--- src/rtl/arm_fetch_pkg.sv ---
`default_nettype none
// ============================================================================
// Module   : arm_fetch_pkg
// Purpose  : Shared widths, FSM states and queue entry type for the fetch stage.
// Revision : 1.0 - initial release
// ============================================================================
package arm_fetch_pkg;

  localparam int ADDR_W = 32;
  localparam int INSN_W = 32;

  typedef enum logic [1:0] {
    IDLE  = 2'd0,
    FETCH = 2'd1,
    FLUSH = 2'd2
  } fetch_state_e;

  typedef struct packed {
    logic [ADDR_W-1:0] pc;
    logic [INSN_W-1:0] data;
  } fetch_entry_t;

endpackage
`default_nettype wire

--- src/rtl/fetch_fifo.sv ---
`default_nettype none
// ============================================================================
// Module   : fetch_fifo
// Purpose  : DEPTH-entry synchronous queue of {pc, data}; flush beats push.
// Revision : 1.0 - initial release
// ============================================================================
module fetch_fifo
  import arm_fetch_pkg::*;
#(
  parameter int DEPTH = 4
) (
  input  logic                   clk,
  input  logic                   rst,
  input  logic                   push,
  input  fetch_entry_t           push_entry,
  input  logic                   pop,
  input  logic                   flush,
  output fetch_entry_t           head,
  output logic                   full,
  output logic                   empty,
  output logic [$clog2(DEPTH):0] count
);

  localparam int PTR_W = $clog2(DEPTH);

  fetch_entry_t     mem_q [DEPTH];
  fetch_entry_t     mem_d [DEPTH];
  logic [PTR_W-1:0] wr_ptr_q, wr_ptr_d;
  logic [PTR_W-1:0] rd_ptr_q, rd_ptr_d;
  logic [PTR_W:0]   count_q, count_d;

  always_comb begin
    mem_d    = mem_q;
    wr_ptr_d = wr_ptr_q;
    rd_ptr_d = rd_ptr_q;
    count_d  = count_q;
    if (flush) begin
      wr_ptr_d = '0;
      rd_ptr_d = '0;
      count_d  = '0;
    end else begin
      if (push) begin
        mem_d[wr_ptr_q] = push_entry;
        wr_ptr_d        = wr_ptr_q + 1'b1;
      end
      if (pop) begin
        rd_ptr_d = rd_ptr_q + 1'b1;
      end
      count_d = count_q + {{PTR_W{1'b0}}, push} - {{PTR_W{1'b0}}, pop};
    end
  end

  always_ff @(posedge clk or negedge rst) begin
    if (!rst) begin
      for (int i = 0; i < DEPTH; i++) begin
        mem_q[i] <= '0;
      end
      wr_ptr_q <= '0;
      rd_ptr_q <= '0;
      count_q  <= '0;
    end else begin
      mem_q    <= mem_d;
      wr_ptr_q <= wr_ptr_d;
      rd_ptr_q <= rd_ptr_d;
      count_q  <= count_d;
    end
  end

  assign head  = mem_q[rd_ptr_q];
  assign count = count_q;
  assign empty = (count_q == '0);
  assign full  = (count_q == (PTR_W+1)'(DEPTH));

endmodule
`default_nettype wire

--- src/rtl/ins_fetch_unit.sv ---
`default_nettype none
// ============================================================================
// Module   : ins_fetch_unit
// Purpose  : Credit-based in-order instruction fetch with redirect flush.
//            Optional perf counters: define IFU_PERF_CNT_EN.
// Revision : 1.0 - initial release
// ============================================================================
module ins_fetch_unit
  import arm_fetch_pkg::*;
#(
  parameter int                DEPTH    = 4,
  parameter logic [ADDR_W-1:0] RESET_PC = 32'h0000_0000
) (
  input  logic              clk,
  input  logic              rst,
  output logic              imem_req_valid,
  input  logic              imem_req_ready,
  output logic [ADDR_W-1:0] imem_req_addr,
  input  logic              imem_rsp_valid,
  input  logic [INSN_W-1:0] imem_rsp_data,
  input  logic              redirect,
  input  logic [ADDR_W-1:0] redirect_pc,
  output logic              ins_valid,
  input  logic              ins_ready,
  output logic [INSN_W-1:0] ins_data,
  output logic [ADDR_W-1:0] ins_pc,
  output logic [ADDR_W-1:0] ins_pc_add_4
`ifdef IFU_PERF_CNT_EN
  ,
  output logic [31:0]       fetch_count,
  output logic [31:0]       starve_count
`endif
);

  localparam int                CNT_W      = $clog2(DEPTH) + 1;
  localparam logic [CNT_W:0]    DEPTH_LIM  = (CNT_W+1)'(DEPTH);
  localparam logic [ADDR_W-1:0] ALIGN_MASK = ~ADDR_W'(3);
  localparam logic [ADDR_W-1:0] WORD_STEP  = ADDR_W'(4);

  fetch_state_e      state_q, state_d;
  logic [ADDR_W-1:0] fetch_pc_q, fetch_pc_d;
  logic [ADDR_W-1:0] rsp_pc_q, rsp_pc_d;
  logic [CNT_W-1:0]  outstanding_q, outstanding_d;
  logic [CNT_W-1:0]  drop_q, drop_d;

  logic              fifo_push, fifo_flush, fifo_full, fifo_empty;
  logic [CNT_W-1:0]  fifo_count;
  fetch_entry_t      fifo_head;
  fetch_entry_t      push_entry;

  logic              credit, accept, pop;
  logic [CNT_W:0]    inflight;

  // Dropped responses still hold credit until they arrive.
  assign inflight       = {1'b0, fifo_count} + {1'b0, outstanding_q};
  assign credit         = (inflight < DEPTH_LIM);
  assign imem_req_valid = credit && !redirect && (state_q != IDLE);
  assign imem_req_addr  = fetch_pc_q;
  assign accept         = imem_req_valid && imem_req_ready;
  assign pop            = ins_valid && ins_ready;
  assign push_entry     = '{pc: rsp_pc_q, data: imem_rsp_data};

  always_comb begin
    fetch_pc_d    = fetch_pc_q;
    rsp_pc_d      = rsp_pc_q;
    drop_d        = drop_q;
    fifo_push     = 1'b0;
    fifo_flush    = 1'b0;
    outstanding_d = outstanding_q + CNT_W'(accept) - CNT_W'(imem_rsp_valid);
    if (accept) begin
      fetch_pc_d = fetch_pc_q + WORD_STEP;
    end
    if (imem_rsp_valid) begin
      if (drop_q != '0) begin
        drop_d = drop_q - 1'b1;
      end else begin
        fifo_push = !fifo_full;
        rsp_pc_d  = rsp_pc_q + WORD_STEP;
      end
    end
    // Any response landing with the redirect belongs to the old stream.
    if (redirect) begin
      fifo_flush = 1'b1;
      fifo_push  = 1'b0;
      fetch_pc_d = redirect_pc & ALIGN_MASK;
      rsp_pc_d   = redirect_pc & ALIGN_MASK;
      drop_d     = outstanding_q - CNT_W'(imem_rsp_valid);
    end
  end

  always_comb begin
    state_d = state_q;
    if (redirect) begin
      state_d = (drop_d != '0) ? FLUSH : FETCH;
    end else begin
      case (state_q)
        IDLE:    state_d = FETCH;
        FETCH:   state_d = FETCH;
        FLUSH:   state_d = (drop_d == '0) ? FETCH : FLUSH;
        default: state_d = IDLE;
      endcase
    end
  end

  always_ff @(posedge clk or negedge rst) begin
    if (!rst) begin
      state_q       <= IDLE;
      fetch_pc_q    <= RESET_PC;
      rsp_pc_q      <= RESET_PC;
      outstanding_q <= '0;
      drop_q        <= '0;
    end else begin
      state_q       <= state_d;
      fetch_pc_q    <= fetch_pc_d;
      rsp_pc_q      <= rsp_pc_d;
      outstanding_q <= outstanding_d;
      drop_q        <= drop_d;
    end
  end

  fetch_fifo #(
    .DEPTH(DEPTH)
  ) u_fifo (
    .clk       (clk),
    .rst       (rst),
    .push      (fifo_push),
    .push_entry(push_entry),
    .pop       (pop),
    .flush     (fifo_flush),
    .head      (fifo_head),
    .full      (fifo_full),
    .empty     (fifo_empty),
    .count     (fifo_count)
  );

  // Outputs read zero whenever no instruction is held, including in reset.
  assign ins_valid    = !fifo_empty;
  assign ins_data     = ins_valid ? fifo_head.data : '0;
  assign ins_pc       = ins_valid ? fifo_head.pc : '0;
  assign ins_pc_add_4 = ins_pc + WORD_STEP;

`ifdef IFU_PERF_CNT_EN
  logic [31:0] fetch_count_q, fetch_count_d;
  logic [31:0] starve_count_q, starve_count_d;

  always_comb begin
    fetch_count_d  = fetch_count_q;
    starve_count_d = starve_count_q;
    if (accept && (fetch_count_q != '1)) begin
      fetch_count_d = fetch_count_q + 32'd1;
    end
    if ((state_q != IDLE) && !ins_valid && (starve_count_q != '1)) begin
      starve_count_d = starve_count_q + 32'd1;
    end
  end

  always_ff @(posedge clk or negedge rst) begin
    if (!rst) begin
      fetch_count_q  <= '0;
      starve_count_q <= '0;
    end else begin
      fetch_count_q  <= fetch_count_d;
      starve_count_q <= starve_count_d;
    end
  end

  assign fetch_count  = fetch_count_q;
  assign starve_count = starve_count_q;
`else
  // No performance counters in this build.
`endif

endmodule
`default_nettype wire
--- config.mk ---
export PLATFORM = ihp-sg13g2
export DESIGN_NAME = ins_fetch_unit
export DESIGN_NICKNAME = d
export VERILOG_FILES = /design/src/rtl/arm_fetch_pkg.sv /design/src/rtl/fetch_fifo.sv /design/src/rtl/ins_fetch_unit.sv
export SDC_FILE = /design/constraint.sdc
export NUM_CORES = 1
export LEC_CHECK = 0
export BUFFER_PORTS_ARGS = -buffer_cell sg13g2_buf_2
export CAP_MARGIN = 30
export CORE_MARGIN = 25
export CORE_UTILIZATION = 45
export DETAILED_ROUTE_END_ITERATION = 7
export GPL_ROUTABILITY_DRIVEN = 0
export GPL_TIMING_DRIVEN = 1
export HOLD_SLACK_MARGIN = 0.03
export PLACE_DENSITY = 0.65
export SLEW_MARGIN = 20
export SYNTH_ARGS = -nofsm -noshare
export SYNTH_HDL_FRONTEND = slang
export SYNTH_HIERARCHICAL = 1
export SYNTH_SLANG_ARGS = --single-unit
--- constraint.sdc ---
create_clock -name clk -period 5.6 [get_ports clk]
set_clock_uncertainty 0.15 [all_clocks]
set_input_delay 0 -clock clk [delete_from_list [all_inputs] [get_ports clk]]
set_output_delay 0 -clock clk [all_outputs]
set_load 0.05 [all_outputs]
**After elaboration in Yosys (flattened, before gate mapping)**

Cells that the tools add are included.

- Add/subtract/negate cells: 12
- $mul: 0
- Divide/modulo/power cells: 0
- $lt $le $gt $ge: 4
- Eq/ne operators: 4
- Shift-type cells: 0
- Mux-type cells: 29
- Bitwise logic cells: 3
- Reductions and logical operators: 21

Operators with widths:

| kind | count |
|---|---|
| $bwmux 256 | 1 |
| $mux 32 | 7 |
| $mux 64 | 3 |
| $bmux 64 s2 | 1 |
| $demux 64 s2 | 1 |
| $add 32x3->32 const B | 3 |
| $mux 2 | 7 |
| $mux 3 | 4 |
| $reduce_bool 2->1 | 5 |
| $sub 3x1->3 | 3 |
| $add 3x1->3 | 2 |
| $ge 3x3->1 const B | 2 |
| $logic_not 3->1 | 2 |
| $not 2->3 | 2 |
| $reduce_bool 3->1 | 2 |
| $logic_and 1x1->1 | 5 |
| $add 2x1->2 const B | 2 |
| $add 3x3->4 | 1 |
| $lt 4x3->1 const B | 1 |
| $mux 1 | 4 |
| $pmux 2 s2 | 1 |
| $reduce_and 2->1 | 2 |
| $eq 3x3->1 const B | 1 |
| $logic_not 1->1 | 3 |
| 8 further kinds | 8 |

- Register bits after elaboration: 335
- Bits in latches: 0
- Bits in writable memories: 0
- ROM bits: 0
- Bits of input ports: 70
- Output and inout bits: 130
- Word-level logic and storage cells: 89
- Memories kept: 0

**Depth between registers and ports, before layout**

Gate-level depths: netlist of run 1.

- Depth after elaboration: 8
- Mapped depth: 12
- Mapped depth without buffers: 7

**Modules after synthesis**

The synthesis of run 1 kept the hierarchy.

Modules (own cells, without submodules):

| module | times used | cells each | area an instance (um^2) | seq. area each (um^2) |
|---|---|---|---|---|
| fetch_fifo | 1 | 664 | 21734.7 | 12884.1 |
| ins_fetch_unit | 1 | 623 | 9026.4 | 3331.2 |

**Worst setup path after synthesis of run 1**

Ideal clock, no wire load.

- Kind: register to output
- From: register u_fifo.rd_ptr_q[0]
- To: output port ins_pc_add_4[31]
- Arrival time: 2.269 ns
- Data required time: 5.450 ns
- Slack: 3.181 ns
- Cell stages (with the launch flop): 12
- Buffers on the path: 5
- Cells stage by stage: dfrbpq_1 > buf_1 > buf_4 > buf_4 > mux4_1 > nor2b_1 > nand4_1 > buf_1 > or4_1 > buf_1 > nor3_1 > xor2_1

RTL lines:

| item | line | RTL |
|---|---|---|
| start, declared | fetch_fifo.sv:29 | `logic [PTR_W-1:0] rd_ptr_q, rd_ptr_d;` |
| start signal, assigned | fetch_fifo.sv:64 | `rd_ptr_q <= rd_ptr_d;` |
| end, declared | ins_fetch_unit.sv:27 | `output logic [ADDR_W-1:0] ins_pc_add_4` |

==> results of run 1 <==
-- state kept, by name (all words and copies together) (netlist names) --
register,flops
state_q,2
outstanding_q,3
u_fifo/mem_q,256
rsp_pc_q,30
imem_req_addr,30
u_fifo/wr_ptr_q,2
drop_q,3
u_fifo/count,3
u_fifo/rd_ptr_q,2
-- worst max-delay path, delay by kind of cell, from the launching register on --
| family | cells | cell delay (ns) |
|---|---|---|
| buffers and inverters | 5 | 1.63 |
| DFF | 1 | 0.37 |
| muxes | 2 | 0.49 |
| and+or+nand+nor | 4 | 0.66 |
-- power breakdown --
| part | internal, mW | switching, mW | total [mW] |
|---|---|---|---|
| clock network | 1.38 | 0.702 | 2.09 |
| logic | 1.09 | 1.28 | 2.37 |
| registers | 3.72 | 0.191 | 3.91 |
| total | 6.19 | 2.17 | 8.37 |
-- final timing paths --
check | cells past startpoint | to | slack [ns] | startpoint
setup / recovery | 11 | ins_pc_add_4[30] | 1.95 | u_fifo/rd_ptr_q[0]
hold reg to reg | 1 | u_fifo/mem_q[217] | 0.17 | u_fifo/mem_q[217]
max in group asynchronous | 8 | u_fifo/mem_q[219] | 3.67 | rst
min in group asynchronous | 2 | imem_req_addr[24] | 0.14 | rst
setup reg to reg | 10 | u_fifo/mem_q[6] | 2.61 | drop_q[0]
hold / removal | 4 | rsp_pc_q[20] | 0.1 | redirect_pc[20]
-- synthesized netlist by cell type, types with 3 or more instances --
| cell | n |
|---|---|
| dfrbpq_1 | 331 |
| mux2_1 | 291 |
| nor2b_1 | 67 |
| mux4_1 | 64 |
| nand2_1 | 58 |
| buf_1 | 48 |
| xnor2_1 | 45 |
| o21ai_1 | 43 |
| nor2_1 | 39 |
| nand3_1 | 34 |
| inv_1 | 29 |
| nand4_1 | 28 |
| nor4_1 | 26 |
| buf_16 | 24 |
| xor2_1 | 20 |
| nor3_1 | 15 |
| nand2b_1 | 13 |
| a21oi_1 | 12 |
| buf_2 | 12 |
| and4_1 | 11 |
| and2_1 | 9 |
| a22oi_1 | 8 |
| and3_1 | 8 |
| buf_4 | 7 |
| or4_1 | 7 |
| buf_8 | 6 |
| a21o_1 | 5 |
| nand3b_1 | 5 |
| nor3_2 | 5 |
| nor2b_2 | 4 |
| or3_1 | 4 |
| nor4_2 | 3 |
-- layout make-up --
cell class                 instances  area, um^2
sequential                       331       16200
tie                               10        72.6
inverter                          29         158
clock buffer                      58        2430
fill                            3429       31500
multi-input combinational        829       12600
timing repair buffer             417        4020
-- routing by layer --
layer   wire length, um  vias to the layer above  part of all wire
Metal1                -                     5726                 -
Metal2            29300                     5280              0.51
Metal3            28200                       95              0.49
Metal4              506                        0            0.0087
Metal5                0                        -                 0
-- cells by family (layout without fill, tap and decap cells) --
kind of cell / count (synthesis) / after routing
AO/OA/AOI/OAI: 70 / 70
XOR/XNOR: 65 / 65
buffers and inverters: 126 / 504
flip-flops: 331 / 331
multiplexers: 355 / 355
other: 1 / 10
AND/OR/NAND/NOR: 339 / 339
-- timing repair --
item / 4_1_cts / 5_1_grt
hold buffers: 70 / 0
endpoints found under the hold margin: 215 / 0
gates resized for setup: 0 / 0
setup endpoints to repair: 0 / 0
==> run metrics, run 1 <==
first-pass GRT wire length 88.7 mm; Metal4 Resource Use GR 0.000393; FP Rows 68; gr usage total 0.0763; CP Class register to output pin; Warnings, synthesis 4; main combinational cell family by area after synthesis multiplexers; Max clock buf depth 3; dpl ws 2.28 ns; sequential element share of the synthesized area 0.527; synth unique cells 37; Leakage 2240 nW; grt ovf 0; final net count about 1700; share of post-route cells with drive strength above 1 0.159; CTS sink count 331; Cells after Synth 1287; worst min path class input port to register; Die ar. 97000 um^2; Post-DP Area about 32000 um^2; area fraction of the dominant cell type after synthesis 0.527; Final Power 8.37 mW; postcts setup bufs 0; Synth Flop Type dfrbpq_1; largest cells by area after synthesis dfrbpq_1 53%, mux2_1 17%, mux4_1 7.9%; simple-gate area share of the yosys netlist 0.106; post-synthesis mux area share 0.251; cell breakdown of the critical path buf_1, buf_1, buf_1, buf_1, mux4_1, and2_1, and4_1, nand4_1, nor3_1, mux2_1, buf_2; DRT antenna net count 0; drt drc 0; H-Tree Depth 3; First DRT Iteration DRCs 563; 1st-pass router iterations 4; antenna violations before repair 0; Sum Neg Setup Slack 0 ns; RSZ-0062 raised after global routing no; post-synthesis compound-gate area fraction 0.0221; slew of the pin with the lowest slew margin ~0.68 ns; GRT busiest layer Metal2; Metal2 usage 0.175; CP max FO 8; Area Growth Syn to Fin 15.4%; outcome finished clean; Initial Util 0.459; Final HPWL DP 43.8 mm; Syn Area/Cell 23.9 um^2; commonest non-fill, non-tap cell in the layout dfrbpq_1; WHS 0.0964 ns; ANT cells 0; most frequent cells in the layout 331 x dfrbpq_1, 291 x mux2_1, 195 x buf_2; CP startpoint kind register; fmax 0.274 GHz; Critical Path AT 3.50 ns; VDD IR max 4.50 mV; Slowest-stage cell, CP buf_1; grt Metal3 use 0.133; CTS buffer count between 50 and 60; Die Wd 311 um; core region area 67000 um^2; final worst setup slack just under 2 ns; Tcrit/Tclk final 0.652; CP required roughly 5.5 ns; Power Density 236 nW/um^2; WL final 58.0 mm; CTS root buf buf_8; max-slew violation total from the final report 0; cell taking the most area after synthesis dfrbpq_1; detail-routed via count per cell roughly 6.6; cell repeated most along the worst path buf_1; port buffer count just under 200; TritonCTS clock tree built; critical path endpoint category output pin; Final min period 3.65 ns; placed insts 1546; # Taps 0; Die Height 311 um; Seq cells post-synth between 300 and 400; largest net degree at the start of global routing 9; number of global-route vias before repair 12200; Post-Syn Area 30800 um^2; Max-cap violations 0; Core Util, Final 0.530; crit-path max cell delay 0.43 ns; final-report hold violation count 0; max-fanout violation count 0; Finish-stage setup viols 0; non-filler cells, final between 1500 and 2000; Clk Latency, worst-skew pair 0.32 ns; Rel. slew slack 0.727; io pins 200; XOR/XNOR Fraction of Synth Area 0.0307; average routed wire per standard cell 34.7 um; Reg clk slew, reported paths 0.03 ns; DR vias 11100; cell area after layout between 30000 and 40000 um^2
Power figures use the tool's default switching activity.
==> inputs of run 2 (changes only) <==
==> constraint.sdc (replaced) <==
create_clock -name clk -period 3.7 [get_ports clk]
set_clock_uncertainty 0.15 [all_clocks]
set_input_delay 0 -clock clk [delete_from_list [all_inputs] [get_ports clk]]
set_output_delay 0 -clock clk [all_outputs]
set_load 0.05 [all_outputs]
==> run metrics, run 2 (same netlist as run 1, synthesis figures left out) <==
outcome finished clean; CTS root buf buf_8; max-slew violation total from the final report 0; Power Density between 300 and 400 nW/um^2; 1st-pass router iterations 4; Leakage 2230 nW; CTS sink count roughly 330; Tcrit/Tclk final 0.792; Max clock buf depth 3; Metal4 Resource Use GR 0.00118; RSZ-0062 raised after global routing no; Final min period 2.93 ns; FP Rows 68; port buffer count 195; critical path endpoint category output pin; io pins 200; Area Growth Syn to Fin 15.8%; slew of the pin with the lowest slew margin approximately 0.66 ns; final worst setup slack 0.771 ns; Finish-stage setup viols 0; drt drc 0; CP startpoint kind register; Sum Neg Setup Slack 0 ns; ANT cells 0; first-pass GRT wire length 87.9 mm; Die ar. 97000 um^2; Initial Util 0.459; cell area after layout 35600 um^2; Max-cap violations 0; worst min path class input port to register; DRT antenna net count 0; max-fanout violation count 0; largest net degree at the start of global routing 9; CTS resizes 0; non-filler cells, final 1684; grt Metal3 use 0.131; Metal2 WL 29.2 mm; DR vias 11100; Final Power 12.7 mW; WHS 0.0941 ns; fmax between 0.3 and 0.4 GHz; GRT busiest layer Metal2; number of global-route vias before repair 12200; Reg clk slew, reported paths 0.03 ns; CP required 3.55 ns; First DRT Iteration DRCs 503; postcts setup bufs 0; average routed wire per standard cell roughly 34 um; CP max FO 8; fillers 3408; gr usage total 0.0760; Largest Register u_fifo/mem_q; CP Class register to output pin; Core Util, Final 0.532; Metal3 WL 27.5 mm; Critical Path AT ~2.8 ns; Die Height about 310 um; Post-DP Area approximately 32000 um^2; Clk Latency, worst-skew pair 0.32 ns; final-report hold violation count 0; H-Tree Depth 3; WL final approximately 58 mm; share of post-route cells with drive strength above 1 0.167; most frequent cells in the layout 331 x dfrbpq_1, 291 x mux2_1, 206 x buf_2; WL Metal4 about 880 um; number of flip-flops in the largest register 256; final net count 1749; TritonCTS clock tree built; Final HPWL DP 44.0 mm; Rel. slew slack 0.735; detail-routed via count per cell 6.59; # Taps 0; VDD IR max 16.0 mV; commonest non-fill, non-tap cell in the layout dfrbpq_1; dpl ws 1.07 ns; Die Wd around 310 um; Metal2 usage 0.176; grt ovf 0; CTS buffer count 51; placed insts ~1600; core region area 67000 um^2; antenna violations before repair 0
[run 2: changes by cell type in the layout (fill, tap and decap cells not counted)]
cell / before / now
buf_8: 9 / 11
buf_1: 152 / 147
buf_2: 195 / 206
buf_4: 0 / 1
dlygate4sd3_1: 70 / 71
[run 2: worst paths after layout]
| check | startpoint | end | slack, ns | cells past startpoint |
|---|---|---|---|---|
| min in group asynchronous | rst | rsp_pc_q[26] | 0.14 | 2 |
| max in group asynchronous | rst | u_fifo/mem_q[170] | 2.11 | 8 |
| setup reg to reg | drop_q[0] | u_fifo/mem_q[121] | 1.19 | 10 |
| hold / removal | redirect_pc[17] | rsp_pc_q[17] | 0.09 | 4 |
| setup / recovery | u_fifo/rd_ptr_q[0] | ins_pc_add_4[30] | 0.77 | 8 |
| hold reg to reg | u_fifo/mem_q[188] | u_fifo/mem_q[188] | 0.16 | 1 |
[run 2: what timing repair did]
action / 4_1_cts / 5_1_grt
hold endpoints to repair: 215 / 0
hold buffers: 71 / 0
endpoints found under the setup margin: 0 / 0
[run 2: cell type report]
class	count	area, um^2	area share
Sequential cell	331	16200	0.455
Multi-Input combinational cell	829	12600	0.353
Timing Repair Buffer	427	4160	0.117
Clock buffer	58	2430	0.0683
Inverter	29	158	0.00443
Tie cell	10	72.6	0.00204
[run 2: routing by layer]
metal | share of wire | vias up
Metal5 | 0 | -
Metal1 | - | 5750
Metal3 | 0.48 | 119
Metal4 | 0.015 | 0
Metal2 | 0.51 | 5235
[run 2: critical path, cell delays in order (launching register included)]
cell,delay (ns)
dfrbpq_1,0.35
buf_1,0.35
mux4_1,0.32
and3_1,0.20
nand3_1,0.37
or4_1,0.36
nor3_1,0.17
mux2_1,0.19
buf_2,0.14
[run 2: report_power, final]
group | switching, mW | total (mW) | internal [mW]
clock | 1.07 | 3.16 | 2.09
combinational | 1.93 | 3.57 | 1.65
sequential | 0.284 | 5.92 | 5.63
total | 3.28 | 12.7 | 9.37
==> inputs of run 3 (changes only) <==
--- a/config.mk
+++ b/config.mk
@@ -13,7 +13,7 @@
 export GPL_ROUTABILITY_DRIVEN = 0
 export GPL_TIMING_DRIVEN = 1
 export HOLD_SLACK_MARGIN = 0.03
-export PLACE_DENSITY = 0.65
+export PLACE_DENSITY = 0.68
 export SLEW_MARGIN = 20
 export SYNTH_ARGS = -nofsm -noshare
 export SYNTH_HDL_FRONTEND = slang
==> constraint.sdc (replaced) <==
create_clock -name clk -period 2.4 [get_ports clk]
set_clock_uncertainty 0.15 [all_clocks]
set_input_delay 0 -clock clk [delete_from_list [all_inputs] [get_ports clk]]
set_output_delay 0 -clock clk [all_outputs]
set_load 0.05 [all_outputs]
==> run metrics, run 3 (same netlist as run 1, synthesis figures left out) <==
outcome finished clean; Reg clk slew, reported paths 0.03 ns; Tcrit/Tclk final 0.944; port buffer count 195; grt ovf 0; Slowest-stage cell, CP buf_1; cell breakdown of the critical path buf_4, buf_1, buf_1, buf_2, mux4_1, nor2b_1, buf_2; CP startpoint kind register; # Taps 0; reg2reg setup slack 0.26 ns; Crit path depth 7; Clk Latency, worst-skew pair 0.32 ns; non-filler cells, final 1722; placed insts 1577; Critical Path AT approximately 2.1 ns; FP Rows between 60 and 70; Critical path origin u_fifo/rd_ptr_q[0]; most frequent cells in the layout 330 x dfrbpq_1, 291 x mux2_1, 211 x buf_2; TritonCTS clock tree built; Rel. slew slack 0.805; detail-routed via count per cell 6.57; DRT antenna net count 0; largest net degree at the start of global routing 9; R2R depth 9; ANT cells 0; DR vias 11300; CP delay by family, top buffers and inverters; Final HPWL DP 45.1 mm; CP required 2.25 ns; Initial Util 0.459; average routed wire per standard cell 34.3 um; io pins 200; slew of the pin with the lowest slew margin 0.490 ns; Area Growth Syn to Fin 17.1%; H-Tree Depth 3; share of post-route cells with drive strength above 1 0.175; first-pass GRT wire length 90.0 mm; max-slew violation total from the final report 0; worst min path class input port to register; core region area about 67000 um^2; Max-cap violations 0; drt drc 0; WP buf/inv 5; critical path endpoint category output pin; final net count 1787; CP max FO 8; 1st-pass router iterations 5; Leakage 2210 nW; CP Class register to output pin; Finish-stage setup viols 0; commonest non-fill, non-tap cell in the layout dfrbpq_1; Sum Neg Setup Slack 0 ns; First DRT Iteration DRCs 642; antenna violations before repair 0; max-fanout violation count 0; crit-path max cell delay 0.34 ns; VDD IR max between 9 and 10 mV; final worst setup slack 0.135 ns; worst hold path depth 4; Final min period between 2 and 2.5 ns; Max clock buf depth 3; CTS root buf buf_8; Die Height 311 um; Die ar. 97000 um^2; gr usage total 0.0778; Largest Register u_fifo/mem_q; dpl ws 0.162 ns; Final Power 19.6 mW; fmax 0.441 GHz; FF-to-FF Start drop_q[0]; Die Wd 311 um; RR Endpoint u_fifo/mem_q[28]; WL final 59.1 mm; fillers 3402; end of the critical path ins_data[11]; Power Density 545 nW/um^2; number of flip-flops in the largest register 256; final-report hold violation count 0; CTS buffer count 51; CTS sink count 331; number of global-route vias before repair 12300; Min-Delay Startpoint redirect_pc[28]
[run 3: changes by cell type in the layout (fill, tap and decap cells not counted), sizes merged]
cell | before | now
buf | 414 | 453
dlygate4sd3 | 71 | 70
[run 3: power by group]
part / switching [mW] / internal [mW]
logic: 3.02 / 2.61
clock network: 1.63 / 3.22
registers: 0.445 / 8.69
total: 5.10 / 14.5
[run 3: layout make-up]
cell class	instances	area, um^2	area share
inverter	29	158	0.00438
clock buffer	58	2430	0.0676
multi-input combinational	829	12600	0.350
timing repair buffer	465	4530	0.126
tie	10	72.6	0.00201
sequential	331	16200	0.450
[run 3: worst min path at each step]
stage,to,slack (ns)
after floorplan,drop_q[0],-0.05
after global placement,rsp_pc_q[20],0.04
after detailed placement,rsp_pc_q[20],0.04
after CTS,rsp_pc_q[20],0.06
after global routing,u_fifo/mem_q[15],0.07
final,rsp_pc_q[28],0.1
[run 3: timing repair]
item | CTS | global route
pin swaps | 2 | 1
gates resized for setup | 5 | 13
setup buffers | 6 | 11
hold buffers | 70 | 0
setup endpoints to repair | 19 | 15
endpoints found under the hold margin | 211 | 0
[run 3: stage by stage]
stage | util | cell area [um^2] | hold slack (ns)
finish | 0.538 | 36000 | 0.0991
global route | 0.538 | 36000 | 0.0721
CTS | 0.536 | 35900 | 0.0617
detailed placement | 0.481 | 32200 | 0.0392
global placement | 0.481 | 32200 | 0.0364
floorplan | - | 30800 | -0.0530
[run 3: worst reg2reg max path: stages (launching register included)]
cell,delay (ns)
dfrbpq_1,0.17
nand2b_1,0.21
nor2b_1,0.27
inv_1,0.07
nor3_1,0.14
nand2b_2,0.14
nor3_2,0.13
buf_1,0.20
buf_1,0.31
mux2_1,0.23
[run 3: per-layer routing]
layer | up-vias | track usage | wire length, um
Metal1 | 5831 | - | -
Metal2 | 5325 | 0.181 | 30100
Metal3 | 159 | 0.133 | 28000
Metal4 | 2 | 0.00166 | 960
Metal5 | - | 0 | 10
